## src/rtl/isr_pkg.sv

```systemverilog
// Shared types and defaults for the interrupt/return sequencer.
// Holds the FSM state encoding and the default vector table layout.
package isr_pkg;

  typedef enum logic [1:0] {
    ISR_IDLE,
    ISR_TAKE,
    ISR_IN,
    ISR_RET
  } isr_state_e;

  localparam logic [11:0] ISR_BASE_DEF   = 12'h100;
  localparam logic [11:0] VEC_STRIDE_DEF = 12'h010;

endpackage

```

## src/rtl/irq_pending.sv

```systemverilog
// Edge-latched pending register with lowest-index priority pick.
// Ports: clk, rst, irq_in, ack (one-hot clear) -> any_pending, winner_idx.
module irq_pending #(
  parameter int NUM_IRQ = 4,
  parameter int IW      = (NUM_IRQ > 1) ? $clog2(NUM_IRQ) : 1
) (
  input  logic               clk,
  input  logic               rst,
  input  logic [NUM_IRQ-1:0] irq_in,
  input  logic [NUM_IRQ-1:0] ack,
  output logic               any_pending,
  output logic [IW-1:0]      winner_idx
);

  logic [NUM_IRQ-1:0] irq_q;
  logic [NUM_IRQ-1:0] pending;
  logic [NUM_IRQ-1:0] rise;

  assign rise = irq_in & ~irq_q;

  // A fresh edge wins over a same-cycle ack so it is not dropped.
  always_ff @(posedge clk or posedge rst) begin
    if (rst) begin
      irq_q   <= '0;
      pending <= '0;
    end else begin
      irq_q   <= irq_in;
      pending <= (pending & ~ack) | rise;
    end
  end

  always_comb begin
    winner_idx = '0;
    for (int i = NUM_IRQ - 1; i >= 0; i--) begin
      if (pending[i]) winner_idx = IW'(i);
    end
  end

  assign any_pending = |pending;

endmodule

```

## src/rtl/isr_controller.sv

```systemverilog
// Interrupt entry/return sequencer driving PC redirect and IF/ID flush.
// Ports: irq/pipeline status in; flush pair, isr_pc, ack, status out.
module isr_controller
  import isr_pkg::*;
#(
  parameter int            NUM_IRQ    = 4,
  parameter int            PC_W       = 12,
  parameter logic [PC_W-1:0] ISR_BASE   = PC_W'(ISR_BASE_DEF),
  parameter logic [PC_W-1:0] VEC_STRIDE = PC_W'(VEC_STRIDE_DEF)
) (
  input  logic               clk,
  input  logic               rst,
  input  logic [NUM_IRQ-1:0] irq_in,
  input  logic               int_en,
  input  logic [PC_W-1:0]    if_pc,
  input  logic               id_valid,
  input  logic               id_is_ctrl,
  input  logic               id_stall,
  input  logic               exe_stall,
  input  logic               branch_flush,
  input  logic               jump_flush,
  input  logic               exe_is_ret,
  output logic               ISR_PC_flush,
  output logic               ISR_pipe_flush,
  output logic               isr_pc_sel,
  output logic [PC_W-1:0]    isr_pc,
  output logic               isr_active,
  output logic [NUM_IRQ-1:0] irq_ack,
  output logic [PC_W-1:0]    saved_pc
);

  localparam int IW = (NUM_IRQ > 1) ? $clog2(NUM_IRQ) : 1;

  isr_state_e      state;
  isr_state_e      nstate;
  logic            any_pending;
  logic [IW-1:0]   winner_idx;
  logic [IW-1:0]   idx_q;
  logic [PC_W-1:0] saved_q;
  logic            take_ok;

  irq_pending #(
    .NUM_IRQ (NUM_IRQ),
    .IW      (IW)
  ) u_pend (
    .clk         (clk),
    .rst         (rst),
    .irq_in      (irq_in),
    .ack         (irq_ack),
    .any_pending (any_pending),
    .winner_idx  (winner_idx)
  );

  // Only enter on a plain, moving instruction in ID so the
  // redirect lands on a clean boundary.
  assign take_ok = any_pending & int_en & id_valid
                 & ~id_is_ctrl & ~id_stall
                 & ~branch_flush & ~jump_flush;

  always_ff @(posedge clk or posedge rst) begin
    if (rst) begin
      state   <= ISR_IDLE;
      idx_q   <= '0;
      saved_q <= '0;
    end else begin
      state <= nstate;
      if (state == ISR_IDLE && take_ok) begin
        idx_q   <= winner_idx;
        saved_q <= if_pc;
      end
    end
  end

  always_comb begin
    nstate = state;
    unique case (state)
      ISR_IDLE: if (take_ok) nstate = ISR_TAKE;
      ISR_TAKE: nstate = ISR_IN;
      ISR_IN:   if (exe_is_ret && !exe_stall) nstate = ISR_RET;
      ISR_RET:  nstate = ISR_IDLE;
    endcase
  end

  logic in_take;
  logic in_ret;

  assign in_take = (state == ISR_TAKE);
  assign in_ret  = (state == ISR_RET);

  always_comb begin
    ISR_PC_flush   = 1'b0;
    ISR_pipe_flush = 1'b0;
    isr_pc_sel     = 1'b0;
    isr_pc         = '0;
    irq_ack        = '0;
    unique case (1'b1)
      in_take: begin
        ISR_PC_flush   = 1'b1;
        ISR_pipe_flush = 1'b1;
        isr_pc_sel     = 1'b1;
        isr_pc         = ISR_BASE + PC_W'(idx_q) * VEC_STRIDE;
        irq_ack        = NUM_IRQ'(1) << idx_q;
      end
      in_ret: begin
        ISR_PC_flush   = 1'b1;
        ISR_pipe_flush = 1'b1;
        isr_pc_sel     = 1'b1;
        isr_pc         = saved_q;
      end
      default: ;
    endcase
  end

  assign isr_active = (state == ISR_IN) || (state == ISR_RET);
  assign saved_pc   = saved_q;

endmodule

```

## config.mk

```make
export PLATFORM = asap7
export DESIGN_NAME = isr_controller
export DESIGN_NICKNAME = d
export VERILOG_FILES = /design/src/rtl/isr_pkg.sv /design/src/rtl/irq_pending.sv /design/src/rtl/isr_controller.sv
export SDC_FILE = /design/constraint.sdc
export NUM_CORES = 1
export LEC_CHECK = 0
export BUFFER_PORTS_ARGS = -buffer_cell BUFx2_ASAP7_75t_R
export CAP_MARGIN = 20
export CORE_MARGIN = 1
export CORE_UTILIZATION = 40
export CORNER = TC
export CTS_BUF_LIST = BUFx4_ASAP7_75t_R
export DETAILED_ROUTE_END_ITERATION = 12
export PLACE_DENSITY = 0.74
export SLEW_MARGIN = 15
export SYNTH_ARGS = -nofsm -noshare
export SYNTH_HDL_FRONTEND = slang
export SYNTH_SLANG_ARGS = --single-unit
export TNS_END_PERCENT = 5
```

## constraint.sdc

```tcl
# times in ps, capacitances in fF
create_clock -name clk -period 256 [get_ports clk]
set_clock_uncertainty 5 [all_clocks]
set_input_delay 25.6 -clock clk [delete_from_list [all_inputs] [get_ports clk]]
set_output_delay 25.6 -clock clk [all_outputs]
set_load 2 [all_outputs]
```

# After elaboration in Yosys (flattened, before gate mapping)
# Index checks and enable logic that the tools add are counted.
[classes]
add_sub_neg = 1
eq_ne = 5
shifts = 1
mux = 10
bitwise_logic = 15
reduce_logical = 8
[ops]
columns = ["operator", "count"]
rows = [
  ["one-hot mux 12 bit (2 select lines)", 1],
  ["2-to-1 mux 2 bit", 6],
  ["adder 9 x 6 -> 10 bit, first input constant", 1],
  ["AND 4 bit", 2],
  ["NOT 4 bit", 2],
  ["one-hot mux 2 bit (4 select lines)", 1],
  ["AND 1 bit", 6],
  ["== test 2 bit, second input constant", 2],
  ["2-to-1 mux 4 bit", 1],
  ["inequality test 2 bit, second input constant", 2],
  ["NOT 1 bit", 4],
  ["OR 4 bit", 1],
  ["OR reduction 4 bit", 1],
  ["<< shifter 1 x 2 -> 4 bit, first input constant", 1],
  ["== test 2 x 1 -> 1 bit, second input constant", 1],
  ["logical AND 1 bit", 2],
  ["zero test 2 bit", 1],
  ["AND reduction 2 bit", 1],
  ["OR reduction 2 bit", 1],
  ["zero test 1 bit", 1],
  ["logical OR 1 bit", 1],
  ["2-to-1 mux 1 bit", 1],
]
[word_totals]
ff_bits = 24
input_bits = 26
elab_cells = 45

# Longest topological paths before layout
# Gate-level depths: netlist of run 1.
[depth]
depth_word = 9
mapped_depth = 6
mapped_depth_nobuf = 4

# Hierarchy
# Synthesis of run 1 repeated with hierarchy kept, for this count alone.
[unflattened]
hier_cells = 123
area_unflattened_um2 = 17.773
[by_module_without_submodules]
columns = ["module", "instances", "cells_each", "area_each_um2", "seq_area_each_um2"]
rows = [
  ["isr_controller", 1, 98, 13.355, 6.065],
  ["irq_pending", 1, 25, 4.418, 3.033],
]

# Worst setup path before layout of run 1
# Ideal clock, no wire load.
[synth_path]
path_kind = "register to register"
start = "reg state[0]"
end = "reg idx_q[0]"
setup_time_ps = 28.3
arrival_ps = 235.3
path_slack_ps = -12.6
path_stages_with_launch = 6
n_path_buf = 1
path_cell_list = "DFFASRHQNx1 INVx5 OR4x2 BUFx3 OR5x1 OAI21x1"
[synth_between]
elab_chain_len = 2
[synth_lines]
columns = ["item", "line", "rtl"]
rows = [
  ["start: declaration", "isr_controller.sv:34", "isr_state_e state;"],
  ["start signal: assignment", "isr_controller.sv:66", "state <= nstate;"],
  ["zero test 2 bit", "isr_controller.sv:67", "if (state == ISR_IDLE && take_ok) begin"],
  ["logical AND 1 bit", "isr_controller.sv:67", ""],
  ["end signal: assignment", "isr_controller.sv:68", "idx_q <= winner_idx;"],
  ["end: declaration", "isr_controller.sv:38", "logic [IW-1:0] idx_q;"],
]
# Every way passes these cells.
# A chain may end at the register's enable or synchronous reset.

# Worst setup path in the final report of run 1
[layout_path]
start = "reg state[0]"
end = "out isr_pc[4]"
[layout_between]
elab_chain_len = 2
[layout_lines]
columns = ["item", "line", "rtl"]
rows = [
  ["== test 2 bit / == test 2 x 1 -> 1 bit (equally long branches)", "isr_controller.sv:88, isr_controller.sv:87", ""],
  ["one-hot mux 12 bit (2 select lines) (*)", "isr_controller.sv:96", "unique case (1'b1)"],
  ["end: declaration", "isr_controller.sv:26", "output logic [PC_W-1:0] isr_pc,"],
]
# Every way passes the cells marked *; elsewhere a longest branch is shown, timed or not.

==> results.ini, run 1 <==
[sta]
hold_viol_final=0
finalCriticalPeriod_ps=265
setup_viol_count_final=11
maxSlewHeadroom=0.695
fmax_mhz=3780
fin_tns_setup_ps=-27.6
worst_slew_pin_slew_ps=97.5
worst_hold_slack_ps=0.551
period_share=1.03
rsz0062_at_grt=yes
worst_slack_ps=-8.85
maxSlewViolCount=0

[setup_path]
reg2reg_depth=6
worst_setup_path_end_kind=primary output
setup.reg_to_reg.worst_slack_ps=8
crit_start=state[0]$_DFFE_PP0P_
rr_endpoint=saved_pc[9]$_DFFE_PP0P_
path_class=register to primary output
worstSetupEndpoint=isr_pc[4]
timing.rr.start=state[1]$_DFFE_PP0P_
arrival_ps=234
path_max_fanout=4
cp-start-kind=register
required_ps=225

[placed_design]
gp_routability_congestion=0.494
place.port_buffers=57
place_hpwl_um=320

[power]
power_density_nw_per_um2=16000
total_switching_power_uw=153
power.share.clock=0.134
sequentialPowerShare=0.417
ir_worst_vdd_mv=3.27
power_frac_comb=0.449
finalPower_uw=421
power_switching_share=0.364
power.static_leakage_nw=21.2
p_int_uw=268

[synthesis]
synthDominantCellAreaShare=0.516
postSynthRegisterBits=24
ys_seq_area_frac=0.516
yosys.area.top_type=DFFASRHQNx1_ASAP7_75t_R
syn_area_per_cell_um2=0.146
post_synth_num_cell_types=23
post_synth_inst_count=121
async_reset_ff_frac=1.00
netlist_top_cells_count=24 x DFFASRHQNx1_ASAP7_75t_R, 21 x INVx1_ASAP7_75t_R, 17 x OA21x2_ASAP7_75t_R
syn-cell-area_um2=17.6
top_count_cell_post_synth=DFFASRHQNx1_ASAP7_75t_R
synth.yosys.warnings=1
synth_top_cells_by_area=DFFASRHQNx1_ASAP7_75t_R 52%, OA21x2_ASAP7_75t_R 9.8%, OR4x1_ASAP7_75t_R 6.9%
ys_dominant_reg_cell=DFFASRHQNx1_ASAP7_75t_R

[routing]
detail_route.wirelength_um=410
drt_first_pass_iters=2
vias_per_cell=5.49
initialDrtViolationCount=16
routed_length_per_placed_instance_um=1.51
antenna_left=0
post-route-drc-count=0
via_count=1488

[global_route]
first_pass_grt_wire_length_um=653
first_global_vias=1433
gr-total-overflow=0
grt_start_max_net_pins=15
grt_util_all_layers=0.0685

[clock_network]
htree_num_levels=1
clk_latency_ps=54
clock_sinks=24
cts_buffer_depth=2
cts_tree=done
clock-root-buffer=BUFx4_ASAP7_75t_R
num_cts_buffers=3
clkSlewWorstSetupHoldPaths_ps=26

[worst_hold_path]
timing.hold.worst.class=primary input to asynchronous set/reset pin

[job]
max_cap_violations=0

[floorplan]
initial_utilization=0.413
num_rows=24
dieWidth_um=8.64
core_footprint_um2=42.7
die_area_um2=74.6
io_pins=58
dieHeight_um=8.64

[final_layout]
area_growth_pct=49.1
layout_cell_share_with_drive_strength_beyond_1=0.520
design.final.nets=250
n_fill_cell=255
insertedDiodeCount=0

[status]
violations=setup timing
status=finished with violations

==> critical path, cell delays in order, from the launching register on <==
cell and delay [ps]:
DFFASRHQNx1_ASAP7_75t_R 78, BUFx3_ASAP7_75t_R 33, OR3x1_ASAP7_75t_R 36, OAI21x1_ASAP7_75t_R 11
BUFx3_ASAP7_75t_R 22
==> worst min-delay path by stage <==
stage / start / endpoint / slack [ps] / depth (start not counted)
2_1_floorplan: irq_in[0] / u_pend.irq_q[0]$_DFF_PP0_ / 10 / 0
3_3_place_gp: irq_in[2] / u_pend.irq_q[2]$_DFF_PP0_ / 27 / 1
3_5_place_dp: irq_in[2] / u_pend.irq_q[2]$_DFF_PP0_ / 27 / 1
4_1_cts: rst / saved_pc[3]$_DFFE_PP0P_ / 0.8 / 3
5_1_grt: exe_is_ret / state[0]$_DFFE_PP0P_ / 0.7 / 3
6_report: rst / saved_pc[3]$_DFFE_PP0P_ / 0.6 / 3
==> cell usage in the layout (no fill, tap or decap), drive strengths merged <==
master	instances
AND2	3
AND3	2
AND4	3
AO21	3
BUF	85
DFFASRHQN	24
INV	24
NAND2	1
NOR2	11
NOR3	1
OA21	17
OAI21	4
OR2	3
OR3	1
OR4	14
OR5	2
TIEHI	24
XOR2	1
==> registers in the layout, indices dropped and copies added (netlist names) <==
| signal | flops |
|---|---|
| u_pend.pending | 4 |
| u_pend.irq_q | 4 |
| saved_pc | 12 |
| idx_q | 2 |
| state | 2 |
==> area by class of cell <==
type | count | area, um^2 | share of cell area
Clock buffer | 3 | 0.306 | 0.0117
Inverter | 23 | 1.14 | 0.0433
Multi-Input combinational cell | 66 | 6.81 | 0.259
Tap cell | 48 | 1.40 | 0.0533
Tie cell | 24 | 1.05 | 0.0400
Timing Repair Buffer | 82 | 6.42 | 0.244
Sequential cell | 24 | 9.10 | 0.346
Clock inverter | 1 | 0.0583 | 0.00222
==> per-stage QoR <==
stage | setup WS, ps | cell area [um^2] | utilization | cells
2_1_floorplan | -8.87 | 18.7 | - | 144
3_3_place_gp | 18.5 | 24.3 | 0.570 | 252
3_5_place_dp | 16.5 | 24.3 | 0.570 | 252
4_1_cts | -9.96 | 26.1 | 0.612 | 271
5_1_grt | -15.3 | 26.3 | 0.615 | 271
6_report | -8.85 | 26.3 | 0.615 | 271
==> power groups by stage <==
stage / registers [mW] / logic (mW) / clock network (mW)
4_1_cts: 0.176 / 0.190 / 0.0579
6_report: 0.176 / 0.189 / 0.0564
3_5_place_dp: 0.181 / 0.174 / 0
3_3_place_gp: 0.180 / 0.173 / 0
2_1_floorplan: 0.178 / 0.120 / 0
5_1_grt: 0.179 / 0.199 / 0.0609
==> metal layers <==
metal | GRT usage | vias up | wire [um]
M5 | 0.0319 | 2 | 27
M2 | 0.148 | 779 | 156
M7 | 0 | - | 0
M6 | 0 | 0 | 0
M3 | 0.135 | 95 | 193
M4 | 0.0196 | 33 | 32
M1 | - | 579 | -
==> cells by family after synthesis <==
kind of cell | Yosys count | share of synthesized area
simple gates | 40 | 0.222
buf+inv | 31 | 0.110
compound gates | 24 | 0.140
flops | 24 | 0.516
xor+xnor | 1 | 0.00910
other cells | 1 | 0.00248
==> timing repair <==
item                       4_1_cts  5_1_grt
hold endpoints to repair        18        0
gates resized for setup         11        4
pin swaps                        2        1
setup endpoints to repair       15       17
cloned                           1        0
setup buffers                    2        0
hold buffers                    13        0
(Power assumes the default switching activity.)
==> run 2: changes to the inputs <==
- PLACE_DENSITY: 0.74 -> 0.72
==> results.ini, run 2 (same netlist as run 1, synthesis figures left out) <==
[worst_hold_path]
timing.hold.worst.class=primary input to register  ; was primary input to asynchronous set/reset pin

[status]
violations=setup timing  ; unchanged
status=finished with violations  ; unchanged

[sta]
finalCriticalPeriod_ps=267  ; was 265 ps
worst_slack_ps=-10.6  ; was -8.85 ps
rsz0062_at_grt=yes  ; unchanged
maxSlewHeadroom=0.386  ; was 0.695
fmax_mhz=3750  ; was 3780 MHz
worst_slew_pin_slew_ps=197  ; was 97.5 ps
setup_viol_count_final=16  ; was 11
worst_hold_slack_ps=1.82  ; was 0.551 ps
hold_viol_final=0  ; unchanged
maxSlewViolCount=0  ; unchanged
fin_tns_setup_ps=-60.7  ; was -27.6 ps
period_share=1.04  ; was 1.03

[global_route]
first_global_vias=1473  ; was 1433
first_pass_grt_wire_length_um=657  ; was 653 um
grt_util_all_layers=0.0685  ; about the same
gr-total-overflow=0  ; unchanged
grt_start_max_net_pins=25  ; was 15

[job]
max_cap_violations=0  ; unchanged

[final_layout]
design.final.nets=251  ; was 250
area_growth_pct=52.3  ; was 49.1%
largest_register_ffs=12  ; unchanged
insertedDiodeCount=0  ; unchanged
commonest_non_fill_non_tap_cell_in_the_layout=BUFx2_ASAP7_75t_R  ; unchanged
mostFrequentLayoutCells=52 x BUFx2_ASAP7_75t_R, 25 x BUFx3_ASAP7_75t_R, 24 x DFFASRHQNx1_ASAP7_75t_R, 24 x TIEHIx1_ASAP7_75t_R, 20 x INVx1_ASAP7_75t_R  ; was 60 x BUFx2_ASAP7_75t_R, 24 x DFFASRHQNx1_ASAP7_75t_R, 24 x TIEHIx1_ASAP7_75t_R, 20 x INVx1_ASAP7_75t_R, 20 x BUFx3_ASAP7_75t_R
layout_cell_share_with_drive_strength_beyond_1=0.527  ; was 0.520
postLayoutCellArea_um2=26.8  ; was 26.3 um^2

[clock_network]
clk_latency_ps=53  ; was 54 ps
htree_num_levels=1  ; unchanged
clkSlewWorstSetupHoldPaths_ps=26  ; about the same
clock-root-buffer=BUFx4_ASAP7_75t_R  ; unchanged
num_cts_buffers=3  ; unchanged
cts_tree=done  ; unchanged
cts_buffer_depth=2  ; unchanged
clock_sinks=24  ; unchanged

[setup_path]
required_ps=225  ; about the same
crit_family=flip-flops  ; unchanged
path_common_cell=BUFx6f_ASAP7_75t_R  ; was BUFx3_ASAP7_75t_R
wp_buf_inv=3  ; was 2
worst_setup_path_end_kind=primary output  ; unchanged
cpPeakStageDelay_ps=78  ; about the same
cp-start-kind=register  ; unchanged
path_class=register to primary output  ; unchanged
arrival_ps=236  ; was 234 ps
critical-path-slowest-cell=DFFASRHQNx1_ASAP7_75t_R  ; unchanged
cp_cell_sequence=INVx5, BUFx6f, AND3x1, AND2x2, BUFx6f  ; was BUFx3, OR3x1, OAI21x1, BUFx3
path_max_fanout=8  ; was 4

[routing]
post-route-drc-count=0  ; unchanged
drt_first_pass_iters=3  ; was 2
via_count=1479  ; was 1488
vias_per_cell=5.44  ; was 5.49
detail_route.wirelength_um=406  ; was 410 um
antenna_left=0  ; unchanged
routed_length_per_placed_instance_um=1.49  ; was 1.51 um
initialDrtViolationCount=17  ; was 16

[power]
power_density_nw_per_um2=16200  ; was 16000 nW/um^2
power.static_leakage_nw=22.6  ; was 21.2 nW
finalPower_uw=434  ; was 421 uW
ir_worst_vdd_mv=3.18  ; was 3.27 mV

[floorplan]
io_pins=58  ; unchanged
die_area_um2=74.6  ; unchanged
dieHeight_um=8.64  ; unchanged
num_rows=24  ; unchanged
initial_utilization=0.413  ; unchanged
dieWidth_um=8.64  ; unchanged
core_footprint_um2=42.7  ; unchanged

[placed_design]
place_hpwl_um=320  ; about the same
place.port_buffers=57  ; unchanged
gp_routability_congestion=0.497  ; was 0.494
dpl_cell_area_um2=24.2  ; was 24.3 um^2

-- run 2: cell types whose count changed in the layout (fill, tap and decap cells not counted) --
cell | previous run | this run
BUFx6f_ASAP7_75t_R | 2 | 6
BUFx2_ASAP7_75t_R | 60 | 52
BUFx3_ASAP7_75t_R | 20 | 25
NOR3x2_ASAP7_75t_R | 0 | 1
NOR3x1_ASAP7_75t_R | 1 | 0
-- run 2: layout make-up --
type | instances | area [um^2]
well taps | 48 | 1.40
flip-flops and latches | 24 | 9.10
clock inverters | 1 | 0.0583
repair buffers | 83 | 6.85
tie cells | 24 | 1.05
multi-input cells | 66 | 6.94
fillers | 222 | 15.8
inverters | 23 | 1.14
clock buffers | 3 | 0.306
-- run 2: power breakdown --
part / switching, mW / leakage [nW] / internal (mW)
combinational: 0.0937 / 18.0 / 0.105
sequential: 0.0291 / 4.29 / 0.150
clock: 0.0333 / 0.409 / 0.0224
total: 0.156 / 22.6 / 0.278
-- run 2: worst paths after layout --
| path | from | endpoint | slack [ps] | cells past startpoint |
|---|---|---|---|---|
| max | state[0]$_DFFE_PP0P_ | irq_ack[3] | -11 | 5 |
| min | irq_in[3] | u_pend.irq_q[3]$_DFF_PP0_ | 2 | 3 |
| max reg2reg | state[1]$_DFFE_PP0P_ | saved_pc[6]$_DFFE_PP0P_ | 7 | 5 |
| min reg2reg | u_pend.irq_q[0]$_DFF_PP0_ | u_pend.pending[0]$_DFF_PP0_ | 58 | 1 |
| max in group asynchronous | rst | saved_pc[9]$_DFFE_PP0P_ | 201 | 2 |
| min in group asynchronous | rst | u_pend.irq_q[3]$_DFF_PP0_ | 12 | 2 |
-- run 2: repair_timing --
item,CTS,global route
gates resized for setup,18,8
hold buffers,9,2
setup buffers,4,2
gates cloned,1,0
pin swaps,2,4
endpoints found under the setup margin,15,16
endpoints found under the hold margin,8,2
-- run 2: metrics by stage --
stage	utilization	cells	worst slack [ps]
after floorplan	-	144	-8.87
after global placement	0.567	250	18.7
after CTS	0.613	268	-11.1
after detailed placement	0.567	250	13.5
final	0.629	272	-10.6
after global routing	0.629	272	-15.0
-- run 2: routing by layer --
layer / up-vias / global-route usage / wire length, um
M7: - / 0 / 0
M6: 0 / 0 / 0
M5: 0 / 0.0325 / 29
M4: 35 / 0.0272 / 40
M3: 107 / 0.137 / 195
M2: 757 / 0.139 / 141
M1: 580 / - / -
-- run 2: worst reg2reg max path, stage delays in order, from the launching register on --
cell and delay (ps):
DFFASRHQNx1_ASAP7_75t_R 78, INVx5_ASAP7_75t_R 14, OR4x2_ASAP7_75t_R 57, BUFx3_ASAP7_75t_R 34, OR4x1_ASAP7_75t_R 39, OA21x2_ASAP7_75t_R 19
==> run 3: changes to the inputs <==
- REMOVE_ABC_BUFFERS: default -> 1
- SKIP_CTS_REPAIR_TIMING: default -> 1
==> results.ini, run 3 (same netlist as run 1, synthesis figures left out) <==
[final_layout]
largest_register_ffs=12  ; unchanged
layout_cell_share_with_drive_strength_beyond_1=0.511  ; was 0.527
insertedDiodeCount=0  ; unchanged
design.final.nets=246  ; was 251
commonest_non_fill_non_tap_cell_in_the_layout=BUFx2_ASAP7_75t_R  ; unchanged
postLayoutCellArea_um2=26.1  ; was 26.8 um^2
mostFrequentLayoutCells=53 x BUFx2_ASAP7_75t_R, 24 x DFFASRHQNx1_ASAP7_75t_R, 24 x TIEHIx1_ASAP7_75t_R, 22 x BUFx3_ASAP7_75t_R, 20 x INVx1_ASAP7_75t_R  ; was 52 x BUFx2_ASAP7_75t_R, 25 x BUFx3_ASAP7_75t_R, 24 x DFFASRHQNx1_ASAP7_75t_R, 24 x TIEHIx1_ASAP7_75t_R, 20 x INVx1_ASAP7_75t_R
area_growth_pct=48.0  ; was 52.3%
n_fill_cell=237  ; was 222

[setup_path]
reg2reg_depth=5  ; unchanged
path_class=register to primary output  ; unchanged
setup.reg_to_reg.worst_slack_ps=10  ; was 7 ps
arrival_ps=234  ; was 236 ps
cp-start-kind=register  ; unchanged
worst_setup_path_end_kind=primary output  ; unchanged
rr_endpoint=saved_pc[4]$_DFFE_PP0P_  ; was saved_pc[6]$_DFFE_PP0P_
timing.rr.start=state[0]$_DFFE_PP0P_  ; was state[1]$_DFFE_PP0P_
required_ps=225  ; about the same
path_max_fanout=5  ; was 8

[power]
power_density_nw_per_um2=16200  ; about the same
power.share.clock=0.131  ; was 0.128
power_switching_share=0.364  ; was 0.359
total_switching_power_uw=154  ; was 156 uW
sequentialPowerShare=0.426  ; was 0.413
p_int_uw=269  ; was 278 uW
power_frac_comb=0.444  ; was 0.459
finalPower_uw=423  ; was 434 uW
ir_worst_vdd_mv=3.23  ; was 3.18 mV
power.static_leakage_nw=21.2  ; was 22.6 nW

[sta]
fin_tns_setup_ps=-51.2  ; was -60.7 ps
worst_slack_ps=-8.89  ; was -10.6 ps
maxSlewViolCount=0  ; unchanged
maxSlewHeadroom=0.377  ; was 0.386
worst_slew_pin_slew_ps=199  ; was 197 ps
period_share=1.03  ; was 1.04
fmax_mhz=3780  ; was 3750 MHz
finalCriticalPeriod_ps=265  ; was 267 ps
rsz0062_at_grt=yes  ; unchanged
hold_viol_final=0  ; unchanged
setup_viol_count_final=12  ; was 16

[routing]
detail_route.wirelength.m2_um=155  ; was 141 um
wl_m4_um=37  ; was 40 um
vias_per_cell=5.52  ; was 5.44
via_count=1474  ; was 1479
detail_route.wirelength_um=419  ; was 406 um
post-route-drc-count=0  ; unchanged
routed_length_per_placed_instance_um=1.57  ; was 1.49 um
m3_wirelength_um=203  ; was 195 um
initialDrtViolationCount=51  ; was 17
drt_first_pass_iters=2  ; was 3
antenna_left=0  ; unchanged

[placed_design]
place.port_buffers=57  ; unchanged
place_hpwl_um=332  ; was 320 um
dpl_cell_area_um2=24.1  ; was 24.2 um^2
gp_routability_congestion=0.509  ; was 0.497

[floorplan]
initial_utilization=0.413  ; unchanged
die_area_um2=74.6  ; unchanged
core_footprint_um2=42.7  ; unchanged
io_pins=58  ; unchanged
num_rows=24  ; unchanged
dieWidth_um=8.64  ; unchanged
dieHeight_um=8.64  ; unchanged

[global_route]
grt_util_all_layers=0.0684  ; was 0.0685
grt_start_max_net_pins=25  ; unchanged
gr-total-overflow=0  ; unchanged
first_global_vias=1435  ; was 1473
first_pass_grt_wire_length_um=660  ; was 657 um

[clock_network]
htree_num_levels=1  ; unchanged
cts_buffer_depth=2  ; unchanged
clock_sinks=24  ; unchanged
clk_latency_ps=53  ; about the same
clkSlewWorstSetupHoldPaths_ps=25  ; was 26 ps
clock-root-buffer=BUFx4_ASAP7_75t_R  ; unchanged
cts_tree=done  ; unchanged
num_cts_buffers=3  ; unchanged

[job]
max_cap_violations=0  ; unchanged

[worst_hold_path]
whs_path_depth=4  ; was 3
timing.hold.worst.class=primary input to register  ; unchanged
hold_path_end=u_pend.pending[3]$_DFF_PP0_  ; was u_pend.irq_q[3]$_DFF_PP0_
hold_wc_startpoint=irq_in[3]  ; unchanged

[status]
status=finished with violations  ; unchanged
violations=setup timing  ; unchanged

## run 3: cell types whose count changed in the layout (fill, tap and decap cells not counted)
| cell | previous run | this run |
|---|---|---|
| BUFx2_ASAP7_75t_R | 52 | 53 |
| NOR3x1_ASAP7_75t_R | 0 | 1 |
| BUFx6f_ASAP7_75t_R | 6 | 3 |
| BUFx3_ASAP7_75t_R | 25 | 22 |
| NOR3x2_ASAP7_75t_R | 1 | 0 |
## run 3: metal layers
| metal | track usage | share of wire | up-vias |
|---|---|---|---|
| M6 | 0 | 0 | 0 |
| M5 | 0.0285 | 0.055 | 0 |
| M1 | - | - | 571 |
| M7 | 0 | 0 | - |
| M3 | 0.138 | 0.48 | 101 |
| M4 | 0.0218 | 0.088 | 28 |
| M2 | 0.144 | 0.37 | 774 |
## run 3: critical path, cell delays in order (launching register included)
cell	delay [ps]
DFFASRHQNx1_ASAP7_75t_R	77
BUFx3_ASAP7_75t_R	34
OR3x1_ASAP7_75t_R	36
OAI21x1_ASAP7_75t_R	11
BUFx3_ASAP7_75t_R	21
## run 3: power by group through the flow
stage / Combinational, mW / Clock [mW] / Sequential, mW
floorplan: 0.104 / 0 / 0.183
global placement: 0.169 / 0 / 0.181
global route: 0.198 / 0.0582 / 0.183
CTS: 0.171 / 0.0561 / 0.179
detailed placement: 0.170 / 0 / 0.183
finish: 0.188 / 0.0552 / 0.180
## run 3: worst max-delay path by stage
stage	start	to	slack [ps]	cells past startpoint
final	state[0]$_DFFE_PP0P_	isr_pc[4]	-9	4
after global routing	state[0]$_DFFE_PP0P_	isr_pc[4]	-15	4
after CTS	state[1]$_DFFE_PP0P_	isr_pc[4]	-30	4
after detailed placement	state[1]$_DFFE_PP0P_	saved_pc[8]$_DFFE_PP0P_	17	5
after global placement	state[1]$_DFFE_PP0P_	saved_pc[5]$_DFFE_PP0P_	22	5
after floorplan	state[0]$_DFFE_PP0P_	state[0]$_DFFE_PP0P_	-24	4
## run 3: cell type report
cell class | instances | area (um^2) | area share
Clock inverter | 1 | 0.0583 | 0.00224
Timing Repair Buffer | 78 | 6.23 | 0.239
Tap cell | 48 | 1.40 | 0.0537
Tie cell | 24 | 1.05 | 0.0402
Multi-Input combinational cell | 66 | 6.81 | 0.261
Inverter | 23 | 1.14 | 0.0436
Clock buffer | 3 | 0.306 | 0.0117
Sequential cell | 24 | 9.10 | 0.349
## run 3: per-stage QoR
| stage | setup slack, ps | cells | util | hold slack (ps) |
|---|---|---|---|---|
| after global routing | -15.1 | 267 | 0.611 | 0.691 |
| after global placement | 22.5 | 249 | 0.564 | 27.2 |
| after CTS | -29.9 | 253 | 0.572 | -34.4 |
| after detailed placement | 17.4 | 249 | 0.564 | 27.4 |
| final | -8.89 | 267 | 0.611 | 1.21 |
| after floorplan | -24.1 | 136 | - | 10.2 |
